### config.mk
export PLATFORM = ihp-sg13g2
export DESIGN_NAME = ps2_rx_decoder
export DESIGN_NICKNAME = d
export VERILOG_FILES = /design/src/rtl/ps2_rx_decoder.sv
export SDC_FILE = /design/constraint.sdc
export NUM_CORES = 1
export LEC_CHECK = 0
export ABC_AREA = 1
export BUFFER_PORTS_ARGS = -buffer_cell sg13g2_buf_2
export CORE_ASPECT_RATIO = 1.25
export CORE_MARGIN = 22
export CORE_UTILIZATION = 40
export CTS_CLUSTER_SIZE = 8
export DETAILED_ROUTE_END_ITERATION = 6
export PLACE_DENSITY = 0.62
export SETUP_SLACK_MARGIN = 0.2
export SYNTH_ARGS = -nofsm -noshare
export SYNTH_HDL_FRONTEND = slang
export SYNTH_SLANG_ARGS = --single-unit
### constraint.sdc
create_clock -name clk -period 3.11 [get_ports clk]
set_input_delay 0.622 -clock clk [delete_from_list [all_inputs] [get_ports clk]]
set_output_delay 0.622 -clock clk [all_outputs]
set_load 0.1 [all_outputs]
### src/rtl/ps2_rx_decoder.sv
// PS/2 device-to-host receiver: synchronises the bus, validates each 11-bit frame,
// folds E0/F0 prefixes into flags and queues decoded keys in a first-word fall-through FIFO.
module ps2_rx_decoder #(
  parameter int SYNC_STAGES    = 2,
  parameter int TIMEOUT_CYCLES = 100000,
  parameter int FIFO_DEPTH     = 8
) (
  input  logic                          clk,
  input  logic                          reset_n,
  input  logic                          key_clock,
  input  logic                          data,
  input  logic                          rd_ready,
  output logic                          rd_valid,
  output logic [7:0]                    rd_code,
  output logic                          rd_ext,
  output logic                          rd_break,
  output logic [$clog2(FIFO_DEPTH):0]   fill_level,
  output logic                          frame_err,
  output logic                          timeout_err,
  output logic                          overflow
);

  localparam int AW = $clog2(FIFO_DEPTH);
  localparam int FW = AW + 1;
  localparam int TW = $clog2(TIMEOUT_CYCLES + 1);
  localparam logic [TW-1:0] TMO_LAST = TW'(TIMEOUT_CYCLES - 1);
  localparam logic [TW-1:0] TMO_ONE  = TW'(1);
  localparam logic [AW-1:0] PTR_ONE  = AW'(1);
  localparam logic [FW-1:0] FILL_ONE = FW'(1);
  localparam logic [FW-1:0] FILL_MAX = FW'(FIFO_DEPTH);

  typedef enum logic [1:0] {IDLE, RECV, CHECK} state_t;

  logic [SYNC_STAGES-1:0] kclk_sync_q, kclk_sync_d;
  logic [SYNC_STAGES-1:0] data_sync_q, data_sync_d;
  logic                   kclk_prev_q, kclk_prev_d;
  logic                   kclk_s, data_s, fall;

  state_t                 state_q, state_d;
  logic [3:0]             count_q, count_d;
  logic [10:0]            shift_q, shift_d;
  logic [TW-1:0]          tmo_q, tmo_d;
  logic                   ext_pend_q, ext_pend_d;
  logic                   brk_pend_q, brk_pend_d;
  logic                   frame_err_q, frame_err_d;
  logic                   timeout_err_q, timeout_err_d;
  logic                   overflow_q, overflow_d;

  logic [9:0]             mem_q [FIFO_DEPTH];
  logic [9:0]             mem_d [FIFO_DEPTH];
  logic [AW-1:0]          wr_ptr_q, wr_ptr_d;
  logic [AW-1:0]          rd_ptr_q, rd_ptr_d;
  logic [FW-1:0]          fill_q, fill_d;

  logic                   frame_ok;
  logic [7:0]             frame_byte;
  logic                   push_req, push_ok, pop, full;
  logic [9:0]             head;

  assign kclk_s = kclk_sync_q[SYNC_STAGES-1];
  assign data_s = data_sync_q[SYNC_STAGES-1];
  assign fall   = kclk_prev_q & ~kclk_s;

  always_comb begin
    kclk_sync_d = {kclk_sync_q[SYNC_STAGES-2:0], key_clock};
    data_sync_d = {data_sync_q[SYNC_STAGES-2:0], data};
    kclk_prev_d = kclk_s;
  end

  // Shift register fills from the top, so after 11 bits: [0]=start, [8:1]=byte, [9]=parity, [10]=stop
  assign frame_byte = shift_q[8:1];
  assign frame_ok   = ~shift_q[0] & shift_q[10] & (^shift_q[9:1]);

  always_comb begin
    state_d       = state_q;
    count_d       = count_q;
    shift_d       = shift_q;
    tmo_d         = tmo_q;
    ext_pend_d    = ext_pend_q;
    brk_pend_d    = brk_pend_q;
    frame_err_d   = 1'b0;
    timeout_err_d = 1'b0;
    push_req      = 1'b0;
    case (state_q)
      IDLE: begin
        tmo_d = '0;
        if (fall && !data_s) begin
          shift_d = {1'b0, 10'b0};
          count_d = 4'd1;
          state_d = RECV;
        end
      end
      RECV: begin
        if (fall) begin
          shift_d = {data_s, shift_q[10:1]};
          count_d = count_q + 4'd1;
          tmo_d   = '0;
          if (count_q == 4'd10) state_d = CHECK;
        end else if (tmo_q == TMO_LAST) begin
          // Stalled frame: drop it but keep any prefix already seen
          timeout_err_d = 1'b1;
          tmo_d         = '0;
          count_d       = '0;
          state_d       = IDLE;
        end else begin
          tmo_d = tmo_q + TMO_ONE;
        end
      end
      CHECK: begin
        state_d = IDLE;
        count_d = '0;
        if (!frame_ok) begin
          frame_err_d = 1'b1;
          ext_pend_d  = 1'b0;
          brk_pend_d  = 1'b0;
        end else if (frame_byte == 8'hE0) begin
          ext_pend_d = 1'b1;
        end else if (frame_byte == 8'hF0) begin
          brk_pend_d = 1'b1;
        end else begin
          push_req   = 1'b1;
          ext_pend_d = 1'b0;
          brk_pend_d = 1'b0;
        end
      end
      default: state_d = IDLE;
    endcase
  end

  assign full     = (fill_q == FILL_MAX);
  assign rd_valid = (fill_q != '0);
  assign pop      = rd_valid & rd_ready;
  assign push_ok  = push_req & (~full | pop);
  assign head     = mem_q[rd_ptr_q];

  always_comb begin
    mem_d      = mem_q;
    wr_ptr_d   = wr_ptr_q;
    rd_ptr_d   = rd_ptr_q;
    fill_d     = fill_q;
    overflow_d = push_req & full & ~pop;
    if (push_ok) begin
      mem_d[wr_ptr_q] = {ext_pend_q, brk_pend_q, frame_byte};
      wr_ptr_d        = wr_ptr_q + PTR_ONE;
    end
    if (pop) rd_ptr_d = rd_ptr_q + PTR_ONE;
    if (push_ok && !pop)      fill_d = fill_q + FILL_ONE;
    else if (pop && !push_ok) fill_d = fill_q - FILL_ONE;
  end

  always_ff @(posedge clk or negedge reset_n) begin
    if (!reset_n) begin
      kclk_sync_q   <= '1;
      data_sync_q   <= '1;
      kclk_prev_q   <= 1'b1;
      state_q       <= IDLE;
      count_q       <= '0;
      shift_q       <= '0;
      tmo_q         <= '0;
      ext_pend_q    <= 1'b0;
      brk_pend_q    <= 1'b0;
      frame_err_q   <= 1'b0;
      timeout_err_q <= 1'b0;
      overflow_q    <= 1'b0;
      for (int i = 0; i < FIFO_DEPTH; i++) mem_q[i] <= '0;
      wr_ptr_q      <= '0;
      rd_ptr_q      <= '0;
      fill_q        <= '0;
    end else begin
      kclk_sync_q   <= kclk_sync_d;
      data_sync_q   <= data_sync_d;
      kclk_prev_q   <= kclk_prev_d;
      state_q       <= state_d;
      count_q       <= count_d;
      shift_q       <= shift_d;
      tmo_q         <= tmo_d;
      ext_pend_q    <= ext_pend_d;
      brk_pend_q    <= brk_pend_d;
      frame_err_q   <= frame_err_d;
      timeout_err_q <= timeout_err_d;
      overflow_q    <= overflow_d;
      mem_q         <= mem_d;
      wr_ptr_q      <= wr_ptr_d;
      rd_ptr_q      <= rd_ptr_d;
      fill_q        <= fill_d;
    end
  end

  // Stale entries stay in memory after a pop, so the head is masked when empty
  assign rd_code     = rd_valid ? head[7:0] : 8'h00;
  assign rd_break    = rd_valid & head[8];
  assign rd_ext      = rd_valid & head[9];
  assign fill_level  = fill_q;
  assign frame_err   = frame_err_q;
  assign timeout_err = timeout_err_q;
  assign overflow    = overflow_q;

endmodule

==> Word-level counts from Yosys, hierarchy flattened <==
Cells that the tools add are included.
{ "totals": {"reg_bits": 134, "latch_bits": 0, "memories": 0, "rom_bits": 0, "wordCells": 118, "mem_bits_rw": 0, "out_inout_bits": 18} }
{ "classes": {"eq_ne": 13, "n_lt_le_gt_ge": 3, "reduce_logical": 18, "n_addsub": 6, "n_bitwise": 16, "div_mod_pow": 0, "n_mux": 39, "shift": 0, "multipliers": 0} }
{ "op_table": {"columns": ["op", "n"], "rows": [
  ["80-bit bitwise mux", 1],
  ["17-bit two-way mux", 2],
  ["17-bit case mux with 2 select lines", 1],
  ["10-bit binary-select mux with 3-bit select", 1],
  ["10-bit demux with 3-bit select", 1],
  ["10-bit two-way mux", 3],
  ["11-bit two-way mux", 2],
  ["11-bit case mux with 2 select lines", 1],
  ["4-bit two-way mux", 5],
  ["17-bit by 1-bit adder with 17-bit output (second input constant)", 1],
  ["17-bit equality test (second input constant)", 1],
  ["8-bit equality test (second input constant)", 2],
  ["1-bit two-way mux", 15],
  ["4-bit case mux with 3 select lines", 1],
  ["1-bit AND", 9],
  ["3-bit inequality test (second input constant)", 3],
  ["3-bit AND reduction", 3],
  ["9-bit XOR reduction", 1],
  ["4-bit by 1-bit adder with 4-bit output (second input constant)", 2],
  ["4-bit equality test (second input constant)", 2],
  ["4-bit >= comparator (second input constant)", 2],
  ["2-bit two-way mux", 4],
  ["8-bit two-way mux", 1],
  ["3-bit NOT with 4-bit output", 2],
  ["16 further kinds", 29]
]} }

==> Logic depth before layout (Yosys ltp) <==
Gate-level depths: netlist (run 1).
{ "logic_depth": {"depth_word": 10, "depth_mapped": 17, "depth_no_buf": 17} }

==> Least setup slack after synthesis (run 1) <==
Ideal clock, no wire load.
{ "synth_path": {"path_kind": "reg-to-output", "start": "register fill_q[0], in the netlist fill_level[0]", "end": "output rd_code[1]", "stages_incl_launch_ff": 7, "setup_slack_ns": 0.798, "arrival_time_ns": 1.690, "path_cell_list": "dfrbpq_1 nor3_1 inv_1 nor2_1 inv_1 buf_1 and3_1"} }
{ "synth_via": {"elab_chain_cells": 2} }
{ "synth_rtl": {"columns": ["item", "line", "rtl"], "rows": [
  ["from (decl)", "53", "logic [FW-1:0] fill_q, fill_d;"],
  ["from (signal assigned)", "185", "fill_q <= fill_d;"],
  ["4-bit nonzero test", "131", "assign rd_valid = (fill_q != '0);"],
  ["named net rd_valid", "13", "output logic rd_valid,"],
  ["8-bit two-way mux", "190", "assign rd_code = rd_valid ? head[7:0] : 8'h00;"],
  ["to (decl)", "14", "output logic [7:0] rd_code,"]
]} }
The timed path passes the listed nets, and every way through them passes these cells.

==> Final worst setup path (run 1) <==
{ "layout_path": {"start": "register rd_ptr_q[0]", "end": "output rd_break"} }
{ "layout_via": {"elab_chain_cells": 5} }
{ "layout_rtl": {"columns": ["item", "line", "rtl"], "rows": [
  ["from (decl)", "52", "logic [AW-1:0] rd_ptr_q, rd_ptr_d;"],
  ["from (signal assigned)", "184", "rd_ptr_q <= rd_ptr_d;"],
  ["3-bit NOT with 4-bit output (implied by the code)", "134", "assign head = mem_q[rd_ptr_q];"],
  ["10-bit binary-select mux with 3-bit select", "134", null],
  ["10-bit two-way mux (implied by the code) (2 in series)", "134", null],
  ["1-bit AND", "191", "assign rd_break = rd_valid & head[8];"],
  ["to (decl)", "16", "output logic rd_break,"]
]} }
Every way passes these cells. The select of a mux whose other input is x is not followed.

==> impl_metrics.env, run 1 <==
export IMPL_worst_clock_skew_ns=0.01753
export IMPL_hold_buffers=0
export IMPL_via_per_inst=6.327
export IMPL_portBuffers=22
export IMPL_wl_um=21060
export IMPL_slew_limit_headroom_pct=85.07
export IMPL_power_static_leakage_nw=1041
export IMPL_grt_max_degree=17
export IMPL_maxCapViolCount=0
export IMPL_criticalPathCategory="flop to primary output"
export IMPL_fp_coreArea_um2=29030
export IMPL_power_share_clock_pct=35.7
export IMPL_synth_cells=728
export IMPL_overflow=0
export IMPL_gr_max_usage_layer="Metal2"
export IMPL_layout_area_overhead_vs_synth_pct=15.54
export IMPL_globalplace_congestion=0.4798
export IMPL_instances_no_fill=837
export IMPL_nets=838
export IMPL_grt_antenna_before_repair=0
export IMPL_crit_path_top_delay_cell="sg13g2_dfrbpq_1"
export IMPL_ios=23
export IMPL_final_common_cell="sg13g2_dfrbpq_1"
export IMPL_post_cts_resized=0
export IMPL_cp_cell_sequence="buf_1 > inv_1 > buf_1 > nand2b_1 > nand3_1 > nand3_1 > and3_1 > buf_2"
export IMPL_finalHoldViolCount=0
export IMPL_cell_area_power_density_nw_per_um2=443.2
export IMPL_clock_sink_count=134
export IMPL_cp_end_kind="primary output"
export IMPL_setup_slack_ns=0.7986
export IMPL_cts_bufs_inserted=49
export IMPL_timing_fmax_mhz=432.6
export IMPL_violations="fanout limit"
export IMPL_global_route_usage_total_pct=6.341
export IMPL_placed_instances=782
export IMPL_number_of_nets_still_failing_antenna_checks_after_routing=0
export IMPL_placedInstanceArea_um2=12120
export IMPL_min_period_over_period_pct=74.32
export IMPL_count_of_yosys_warnings_during_synthesis=1
export IMPL_dp_hpwl_um=15790
export IMPL_die_height_um=236.2
export IMPL_cpPeakStageDelay_ns=0.23
export IMPL_pwr_share_comb_pct=22.2
export IMPL_finalCoreUtilization_pct=47.04
export IMPL_syn_mean_instance_area_um2=16.23
export IMPL_route_vias_total=5296
export IMPL_wl_per_cell_um=25.16
export IMPL_placementRows=50
export IMPL_pwr_share_seq_pct=42.0
export IMPL_crit_path_start_kind="flop"
export IMPL_fin_area_um2=13660
export IMPL_first_global_vias=5398
export IMPL_dp_worst_setup_slack_ns=0.9775
export IMPL_design_power_total_mw=6.052
export IMPL_cts_htree_levels=5
export IMPL_cts_max_path_buffers=3
export IMPL_yosysTopAreaCell="sg13g2_dfrbpq_1"
export IMPL_arrival_ns=1.69
export IMPL_synth_cell_area_um2=11820
export IMPL_netlist_area_leader_share_pct=55.54
export IMPL_grt_first_pass_wirelength_um=34480
export IMPL_detail_route_first_pass_iterations=4
export IMPL_required_ns=2.49
export IMPL_setup_viol_count_final=0
export IMPL_effective_utilization_at_floorplan_pct=40.71
export IMPL_grt_setup_unrepaired="false"
export IMPL_worst_ir_drop_on_vdd_mv=11.89
export IMPL_status="complete, but fails checks"
export IMPL_timing_final_crit_period_ns=2.311
export IMPL_tritoncts="done"
export IMPL_synth_seq_area_share_pct=55.54
export IMPL_die_width_um=197.7
export IMPL_intPower_mw=4.353
export IMPL_insertion_delay_ns=0.37
export IMPL_dominant_cells_by_area_after_synthesis="sg13g2_dfrbpq_1, sg13g2_o21ai_1, sg13g2_nand2_1"
export IMPL_swShare_pct=28.07
export IMPL_drv_fanout=1
export IMPL_cts_root_buf="sg13g2_buf_8"
export IMPL_report_final_slew_viol_count=0
export IMPL_die_area_um2=46700
export IMPL_finalSetupTns_ns=0
export IMPL_ys_types=28
export IMPL_hold_class="flop to flop"
export IMPL_switchingPower_mw=1.699
export IMPL_nets_in_the_synthesized_netlist=733
export IMPL_tightest_slew_ns=0.3743
export IMPL_cts_setup_buffers=0
export IMPL_ys_seq_elements=134
export IMPL_metal4_usage_pct=0.03849
export IMPL_fraction_of_layout_cells_with_a_size_suffix_above_1_pct=13.98
export IMPL_antenna_cells_inserted=0
export IMPL_drc_viols=0
export IMPL_cts_clk_slew_worst_paths_ns=0.02
export IMPL_gr_usage_metal3_pct=9.137
export IMPL_initialDrtViolationCount=274
export IMPL_hold_worst_slack_ns=0.1917
export IMPL_final_fill_count=1707
export IMPL_crit_path_max_fanout=8
export IMPL_tapCellCount=0
export IMPL_most_common_layout_cells="sg13g2_dfrbpq_1, sg13g2_nand2_1, sg13g2_o21ai_1, sg13g2_buf_1, sg13g2_inv_1"
export IMPL_metal2_usage_pct=17.17
metal layers:
metal / wire [um] / vias up
Metal1: - / 2735
Metal2: 11970 / 2442
Metal5: 30 / -
Metal3: 8399 / 115
Metal4: 661 / 4
cells in the mapped netlist:
cell	number
sg13g2_dfrbpq_1	134
sg13g2_nor2_1	42
sg13g2_buf_8	6
sg13g2_buf_1	20
sg13g2_nor2b_2	3
sg13g2_xnor2_1	13
sg13g2_a21o_1	4
sg13g2_o21ai_1	101
sg13g2_inv_2	4
sg13g2_nor3_1	17
sg13g2_a221oi_1	2
sg13g2_nor4_1	6
sg13g2_a22oi_1	12
sg13g2_a21oi_2	1
sg13g2_a21oi_1	19
sg13g2_nor3_2	3
sg13g2_nor2b_1	4
sg13g2_nand2_1	106
sg13g2_nand2_2	30
sg13g2_nand3_1	64
sg13g2_nand2b_1	44
sg13g2_xor2_1	3
sg13g2_buf_4	4
sg13g2_buf_2	9
sg13g2_and3_1	10
sg13g2_nand4_1	5
sg13g2_nor2_2	2
sg13g2_inv_1	60
cell type report:
type	instances	area (um2)	share of cell area, %
clock buffer	49	1504	11.02
inverter	64	355.6	2.604
multi-input combinational	491	4473	32.75
clock inverter	6	32.66	0.2392
timing repair buffer	93	725.8	5.315
sequential	134	6565	48.07
final timing paths:
kind	cells after the start	start	slack, ns	endpoint
min in group asynchronous	1	reset_n	0.52	mem_q[10]
max in group asynchronous	5	reset_n	1.74	brk_pend_q
worst min-delay path	0	kclk_sync_q[0]	0.19	kclk_sync_q[1]
worst min register to register	0	kclk_sync_q[0]	0.19	kclk_sync_q[1]
worst max register to register	13	shift_q[8]	0.94	mem_q[18]
worst max-delay path	8	rd_ptr_q[0]	0.80	rd_break
power by group through the flow:
stage          Combinational (mW)  Clock (mW)  Sequential [mW]
6_report                     1.35        2.16             2.54
5_1_grt                      1.47        2.26             2.55
3_5_place_dp                 1.35           0             2.56
4_1_cts                      1.36        2.18             2.54
2_1_floorplan               0.929           0             2.63
3_3_place_gp                 1.33           0             2.56
flip-flops by register name, summed over array words and instances, names as in the netlist, 3 cells and up:
register	count
rd_ptr_q	3
mem_q	80
tmo_q	17
wr_ptr_q	3
shift_q	11
fill_level	4
count_q	4
cell families (layout without fill, tap and decap cells):
group / after synthesis / count (layout) / synth area share [%]
xor gates and xnor gates: 16 / 16 / 1.965
buffers and inverters: 103 / 212 / 6.617
DFF: 134 / 134 / 55.54
AOI/OAI and AO/OA: 139 / 139 / 11.11
and+or+nand+nor: 336 / 336 / 24.76
critical path, delay by kind of cell (launching register included):
kind	cells	cell delay (ns)
buffers and inverters	4	0.71
and+or+nand+nor	4	0.38
DFF	1	0.23
Note: power is estimated with default switching activity, not from simulation.
==> run 2: changes to the inputs <==
--- a/config.mk
+++ b/config.mk
@@ -5,14 +5,14 @@
 export SDC_FILE = /design/constraint.sdc
 export NUM_CORES = 1
 export LEC_CHECK = 0
-export ABC_AREA = 1
+export ABC_AREA = 0
 export BUFFER_PORTS_ARGS = -buffer_cell sg13g2_buf_2
 export CORE_ASPECT_RATIO = 1.25
 export CORE_MARGIN = 22
 export CORE_UTILIZATION = 40
 export CTS_CLUSTER_SIZE = 8
 export DETAILED_ROUTE_END_ITERATION = 6
-export PLACE_DENSITY = 0.62
+export PLACE_DENSITY = 0.64
 export SETUP_SLACK_MARGIN = 0.2
 export SYNTH_ARGS = -nofsm -noshare
 export SYNTH_HDL_FRONTEND = slang
==> constraint.sdc (replaced) <==
create_clock -name clk -period 1.9 [get_ports clk]
set_input_delay 0.38 -clock clk [delete_from_list [all_inputs] [get_ports clk]]
set_output_delay 0.38 -clock clk [all_outputs]
set_load 0.1 [all_outputs]
==> impl_metrics.env, run 2 <==
export IMPL_intPower_mw=7.299
export IMPL_via_per_inst=6.619
export IMPL_cts_clk_slew_worst_paths_ns=0.03
export IMPL_global_route_usage_total_pct=5.971
export IMPL_placedInstanceArea_um2=12380
export IMPL_overflow=0
export IMPL_hold_start="data"
export IMPL_crit_path_frequent_cell="sg13g2_xnor2_1"
export IMPL_slew_limit_headroom_pct=89.44
export IMPL_initialDrtViolationCount=276
export IMPL_cp_end_kind="flop"
export IMPL_design_power_total_mw=9.076
export IMPL_tritoncts="done"
export IMPL_violations="fanout limit"
export IMPL_power_static_leakage_nw=1029
export IMPL_fraction_of_layout_cells_with_a_size_suffix_above_1_pct=17.91
export IMPL_route_vias_total=4620
export IMPL_nets_in_the_synthesized_netlist=573
export IMPL_wirelength_metal2_um=11230
export IMPL_maxCapViolCount=0
export IMPL_dp_hpwl_um=14130
export IMPL_grt_first_pass_wirelength_um=32190
export IMPL_power_share_clock_pct=39.0
export IMPL_netlist_area_leader_share_pct=55.34
export IMPL_hold_class="input port to flop"
export IMPL_crit_path_top_delay_cell="sg13g2_and2_2"
export IMPL_drc_viols=0
export IMPL_setup_viol_count_final=0
export IMPL_finalSetupTns_ns=0
export IMPL_final_common_cell="sg13g2_dfrbpq_1"
export IMPL_cts_htree_levels=5
export IMPL_tapCellCount=0
export IMPL_number_of_nets_still_failing_antenna_checks_after_routing=0
export IMPL_finalHoldViolCount=0
export IMPL_largest_registers_ranked_by_flip_flop_count="mem_q (80), tmo_q (17), shift_q (11)"
export IMPL_min_period_over_period_pct=91.67
export IMPL_synth_cell_area_um2=11860
export IMPL_cts_max_path_buffers=3
export IMPL_drv_fanout=1
export IMPL_most_common_layout_cells="sg13g2_dfrbpq_1, sg13g2_mux2_1, sg13g2_buf_1, sg13g2_nand2_1, sg13g2_buf_8"
export IMPL_pwr_share_comb_pct=16.3
export IMPL_synth_most_common_cell="sg13g2_dfrbpq_1"
export IMPL_registers_top_by_ff_count="mem_q"
export IMPL_portBuffers=22
export IMPL_syn_mean_instance_area_um2=20.88
export IMPL_cpPeakStageDelay_ns=0.20
export IMPL_ys_seq_elements=134
export IMPL_wl_per_cell_um=28.72
export IMPL_crit_path_start_kind="flop"
export IMPL_crit_path_max_fanout=7
export IMPL_setup_slack_ns=0.1583
export IMPL_synth_cells=568
export IMPL_globalplace_congestion=0.4730
export IMPL_fin_area_um2=14360
export IMPL_tightest_slew_ns=0.2649
export IMPL_status="complete, but fails checks"
export IMPL_synth_seq_area_share_pct=55.34
export IMPL_timing_critical_path_from="shift_q[1]"
export IMPL_largest_register_ff_count=80
export IMPL_worst_clock_skew_ns=0.005875
export IMPL_layout_area_overhead_vs_synth_pct=21.05
export IMPL_timing_fmax_mhz=574.2
export IMPL_die_width_um=198.0
export IMPL_clock_sink_count=134
export IMPL_fp_coreArea_um2=29030
export IMPL_antenna_cells_inserted=0
export IMPL_insertion_delay_ns=0.37
export IMPL_first_global_vias=4833
export IMPL_ys_dominant_reg_cell="sg13g2_dfrbpq_1"
export IMPL_grt_max_degree=17
export IMPL_cts_bufs_inserted=49
export IMPL_timing_final_crit_period_ns=1.742
export IMPL_dominant_cells_by_area_after_synthesis="sg13g2_dfrbpq_1, sg13g2_mux2_1, sg13g2_mux4_1"
export IMPL_die_area_um2=46840
export IMPL_pwr_share_seq_pct=44.7
export IMPL_placed_instances=626
export IMPL_swShare_pct=19.58
export IMPL_cell_area_power_density_nw_per_um2=632.1
export IMPL_detail_route_first_pass_iterations=4
export IMPL_placementRows=50
export IMPL_report_final_slew_viol_count=0
export IMPL_arrival_ns=1.99
export IMPL_routed_wl_metal4_um=491
export IMPL_metal3WireLength_um=8331
export IMPL_yosysTopAreaCell="sg13g2_dfrbpq_1"
export IMPL_ys_types=29
export IMPL_ios=23
export IMPL_worst_ir_drop_on_vdd_mv=7.526
export IMPL_wl_um=20050
export IMPL_count_of_yosys_warnings_during_synthesis=1
export IMPL_required_ns=2.15
export IMPL_crit_reg_reg_startpoint="shift_q[1]"
export IMPL_instances_no_fill=698
export IMPL_switchingPower_mw=1.777
export IMPL_nets=698
export IMPL_die_height_um=236.5
export IMPL_dp_worst_setup_slack_ns=-0.03750
export IMPL_grt_setup_unrepaired="true"
export IMPL_cp_cell_sequence="xnor2_1 > xnor2_1 > xnor2_1 > mux2_1 > a221oi_1 > and2_2 > nand4_1 > buf_2 > mux2_1"
export IMPL_commonest_cells_in_the_netlist="sg13g2_dfrbpq_1, sg13g2_mux2_1, sg13g2_nand2_1"
export IMPL_effective_utilization_at_floorplan_pct=40.86
export IMPL_cts_root_buf="sg13g2_buf_8"
export IMPL_criticalPathCategory="flop to flop"
export IMPL_grt_antenna_before_repair=0
run 2: cell count changes after synthesis, moves of 20 or more:
| cell | before | now |
|---|---|---|
| sg13g2_inv_1 | 60 | 14 |
| sg13g2_o21ai_1 | 101 | 42 |
| sg13g2_nand2_2 | 30 | 1 |
| sg13g2_nand3_1 | 64 | 11 |
| sg13g2_nand2b_1 | 44 | 19 |
| sg13g2_mux2_1 | 0 | 82 |
| sg13g2_nand2_1 | 106 | 55 |
| sg13g2_mux4_1 | 0 | 20 |
run 2: worst paths after layout:
kind / endpoint / slack, ns / depth (start not counted)
min: data_sync_q[0] / 0.12 / 2
min reg2reg: kclk_sync_q[1] / 0.19 / 0
max in group asynchronous: mem_q[45] / 1.07 / 3
min in group asynchronous: count_q[1] / 0.37 / 2
max reg2reg: mem_q[37] / 0.16 / 9
max: mem_q[37] / 0.16 / 9
run 2: cell families (layout without fill, tap and decap cells):
logic type / after synthesis / count (layout) / synth area share [%]
mux: 102 / 102 / 18.97
simple gates: 173 / 173 / 12.80
compound gates: 74 / 74 / 5.919
flops: 134 / 134 / 55.34
xor+xnor: 21 / 21 / 2.570
buf+inv: 64 / 194 / 4.405
run 2: per-stage QoR:
step	hold slack, ns	util (%)
finish	0.1178	49.46
global route	0.08275	49.46
CTS	0.09376	49.10
detailed placement	0.1869	42.64
global placement	0.1845	42.61
floorplan	0.1836	-
run 2: layout make-up:
type                    count  area [um2]
clock inverters             6       32.66
multi-input cells         370        4841
repair buffers            124        1319
inverters                  14       76.20
fillers                  1576       14670
clock buffers              50        1511
flip-flops and latches    134        6579
run 2: metal layers:
| layer | share of wire, % | vias to the layer above | track usage, % |
|---|---|---|---|
| Metal3 | 42 | 93 | 8.946 |
| Metal5 | 0 | - | 0 |
| Metal1 | - | 2380 | - |
| Metal2 | 56 | 2147 | 15.62 |
| Metal4 | 2.4 | 0 | 0.1247 |
run 2: power by group through the flow:
| stage | sequential (mW) | combinational [mW] | clock [mW] |
|---|---|---|---|
| 2_1_floorplan | 4.11 | 0.978 | 0 |
| 4_1_cts | 4.06 | 1.42 | 3.57 |
| 3_3_place_gp | 4.09 | 1.30 | 0 |
| 6_report | 4.06 | 1.48 | 3.54 |
| 3_5_place_dp | 4.09 | 1.32 | 0 |
| 5_1_grt | 4.07 | 1.56 | 3.70 |
run 2: worst max-delay path, delay by kind of cell, from the launching register on:
family | cells | cell delay [ns]
buffers and inverters | 1 | 0.16
DFF | 1 | 0.19
muxes | 2 | 0.34
xor gates and xnor gates | 3 | 0.39
and+or+nand+nor | 2 | 0.37
AOI/OAI and AO/OA | 1 | 0.17
run 2: timing repair:
item,4_1_cts,5_1_grt
resized for setup,52,9
setup buffers,12,4
pin swaps,12,6
hold endpoints to repair,0,0
hold buffers,0,0
setup endpoints to repair,98,97
==> run 3: changes to the inputs <==
--- a/config.mk
+++ b/config.mk
@@ -12,7 +12,7 @@
 export CORE_UTILIZATION = 40
 export CTS_CLUSTER_SIZE = 8
 export DETAILED_ROUTE_END_ITERATION = 6
-export PLACE_DENSITY = 0.64
+export RECOVER_POWER = 100
 export SETUP_SLACK_MARGIN = 0.2
 export SYNTH_ARGS = -nofsm -noshare
 export SYNTH_HDL_FRONTEND = slang
==> impl_metrics.env, run 3 (synthesis gave the netlist of run 2 again) <==
export IMPL_via_per_inst=6.516
export IMPL_globalplace_congestion=0.4690
export IMPL_ios=23
export IMPL_global_route_usage_total_pct=5.925
export IMPL_cp_end_kind="primary output"
export IMPL_routed_wl_metal4_um=359
export IMPL_intPower_mw=7.198
export IMPL_most_common_layout_cells="sg13g2_dfrbpq_1, sg13g2_mux2_1, sg13g2_buf_1, sg13g2_nand2_1, sg13g2_buf_8"
export IMPL_arrival_ns=1.41
export IMPL_cell_area_power_density_nw_per_um2=627.0
export IMPL_grt_antenna_before_repair=0
export IMPL_hold_worst_slack_ns=0.1201
export IMPL_hold_class="input port to flop"
export IMPL_final_common_cell="sg13g2_dfrbpq_1"
export IMPL_die_height_um=236.5
export IMPL_fraction_of_layout_cells_with_a_size_suffix_above_1_pct=15.85
export IMPL_registers_top_by_ff_count="mem_q"
export IMPL_detail_route_first_pass_iterations=4
export IMPL_design_power_total_mw=8.951
export IMPL_timing_fmax_mhz=557.2
export IMPL_crit_path_top_delay_cell="sg13g2_mux4_1"
export IMPL_metal3WireLength_um=7884
export IMPL_drv_fanout=1
export IMPL_cp_cell_sequence="buf_2 > mux4_1 > nand2_1 > a21oi_1 > buf_8"
export IMPL_power_share_clock_pct=39.6
export IMPL_clock_sink_count=134
export IMPL_seq_area_um2=6577
export IMPL_switchingPower_mw=1.753
export IMPL_worst_ir_drop_on_vdd_mv=7.560
export IMPL_overflow=0
export IMPL_report_final_slew_viol_count=0
export IMPL_route_vias_total=4522
export IMPL_tightest_slew_ns=0.4372
export IMPL_crit_path_max_fanout=7
export IMPL_worst_clock_skew_ns=0.01133
export IMPL_criticalPathCategory="flop to primary output"
export IMPL_timing_final_crit_period_ns=1.795
export IMPL_cts_clk_slew_worst_paths_ns=0.02
export IMPL_wl_per_cell_um=28.86
export IMPL_required_ns=1.52
export IMPL_first_global_vias=4692
export IMPL_cts_max_path_buffers=3
export IMPL_fp_coreArea_um2=29030
export IMPL_largest_registers_ranked_by_flip_flop_count="mem_q (80), tmo_q (17), shift_q (11)"
export IMPL_number_of_nets_still_failing_antenna_checks_after_routing=0
export IMPL_finalSetupTns_ns=0
export IMPL_effective_utilization_at_floorplan_pct=40.86
export IMPL_grt_first_pass_wirelength_um=32160
export IMPL_status="complete, but fails checks"
export IMPL_wirelength_metal2_um=11780
export IMPL_swShare_pct=19.58
export IMPL_grt_max_degree=17
export IMPL_hold_buffers=0
export IMPL_pwr_share_comb_pct=15.1
export IMPL_grt_setup_unrepaired="true"
export IMPL_placedInstanceArea_um2=12320
export IMPL_instances_no_fill=694
export IMPL_setup_viol_count_final=0
export IMPL_antenna_cells_inserted=0
export IMPL_initialDrtViolationCount=165
export IMPL_largest_register_ff_count=80
export IMPL_die_area_um2=46840
export IMPL_final_fill_count=1586
export IMPL_slew_limit_headroom_pct=82.56
export IMPL_reg2reg_slack_ns=0.12
export IMPL_fin_area_um2=14280
export IMPL_nets=694
export IMPL_placementRows=50
export IMPL_wl_um=20030
export IMPL_drc_viols=0
export IMPL_power_static_leakage_nw=1029
export IMPL_insertion_delay_ns=0.37
export IMPL_dp_hpwl_um=14370
export IMPL_crit_path_start_kind="flop"
export IMPL_finalHoldViolCount=0
export IMPL_tritoncts="done"
export IMPL_maxCapViolCount=0
export IMPL_cts_root_buf="sg13g2_buf_8"
export IMPL_pwr_share_seq_pct=45.3
export IMPL_min_period_over_period_pct=94.46
export IMPL_tapCellCount=0
export IMPL_cts_htree_levels=5
export IMPL_placed_instances=622
export IMPL_portBuffers=22
export IMPL_die_width_um=198.0
export IMPL_multi_input_comb_area_um2=4857
export IMPL_cts_bufs_inserted=49
export IMPL_cpPeakStageDelay_ns=0.27
export IMPL_violations="fanout limit"
export IMPL_highest_signal_layer_in_the_routed_design="Metal4"
export IMPL_layout_area_overhead_vs_synth_pct=20.34
==> run 3: repair_timing <==
item / CTS / global route
setup buffers: 9 / 7
pin swaps: 9 / 9
endpoints found under the setup margin: 92 / 96
resized for setup: 37 / 43
cloned: 0 / 0
==> run 3: layout make-up <==
class                           instances  share of cell area, %
Sequential cell                       134                  46.07
Timing Repair Buffer                  120                  8.554
Inverter                               14                 0.5338
Clock buffer                           50                  10.59
Clock inverter                          6                 0.2288
Multi-Input combinational cell        370                  34.02
==> run 3: critical path: cells and delay by family (launching register included) <==
kind	cells	cell delay (ns)
buffers and inverters	2	0.36
multiplexers	1	0.27
flip-flops	1	0.25
AO/OA/AOI/OAI	1	0.10
AND/OR/NAND/NOR	1	0.05
==> run 3: metrics by stage <==
step,util [%],setup WS [ns]
finish,49.18,0.1052
global route,49.18,-0.003044
CTS,48.63,0.1377
detailed placement,42.43,0.02067
global placement,42.43,0.04534
floorplan,-,0.2001
==> run 3: worst paths after layout <==
| check | from | end | cells after the start |
|---|---|---|---|
| max | rd_ptr_q[0] | rd_code[4] | 5 |
| max reg2reg | shift_q[1] | mem_q[4] | 11 |
| min | key_clock | kclk_sync_q[0] | 2 |
| min in group asynchronous | reset_n | mem_q[33] | 1 |
| max in group asynchronous | reset_n | shift_q[8] | 3 |
| min reg2reg | kclk_sync_q[0] | kclk_sync_q[1] | 0 |
==> run 3: per-layer routing <==
metal | GRT usage (%) | up-vias
Metal5 | 0 | -
Metal4 | 0 | 0
Metal3 | 8.400 | 62
Metal2 | 16.24 | 2095
Metal1 | - | 2365
==> run 3: power groups by stage <==
| stage | clock (mW) | combinational [mW] | sequential, mW |
|---|---|---|---|
| floorplan | 0 | 0.978 | 4.11 |
| global placement | 0 | 1.24 | 4.07 |
| detailed placement | 0 | 1.26 | 4.07 |
| CTS | 3.57 | 1.31 | 4.05 |
| global route | 3.71 | 1.42 | 4.07 |
| finish | 3.54 | 1.35 | 4.06 |
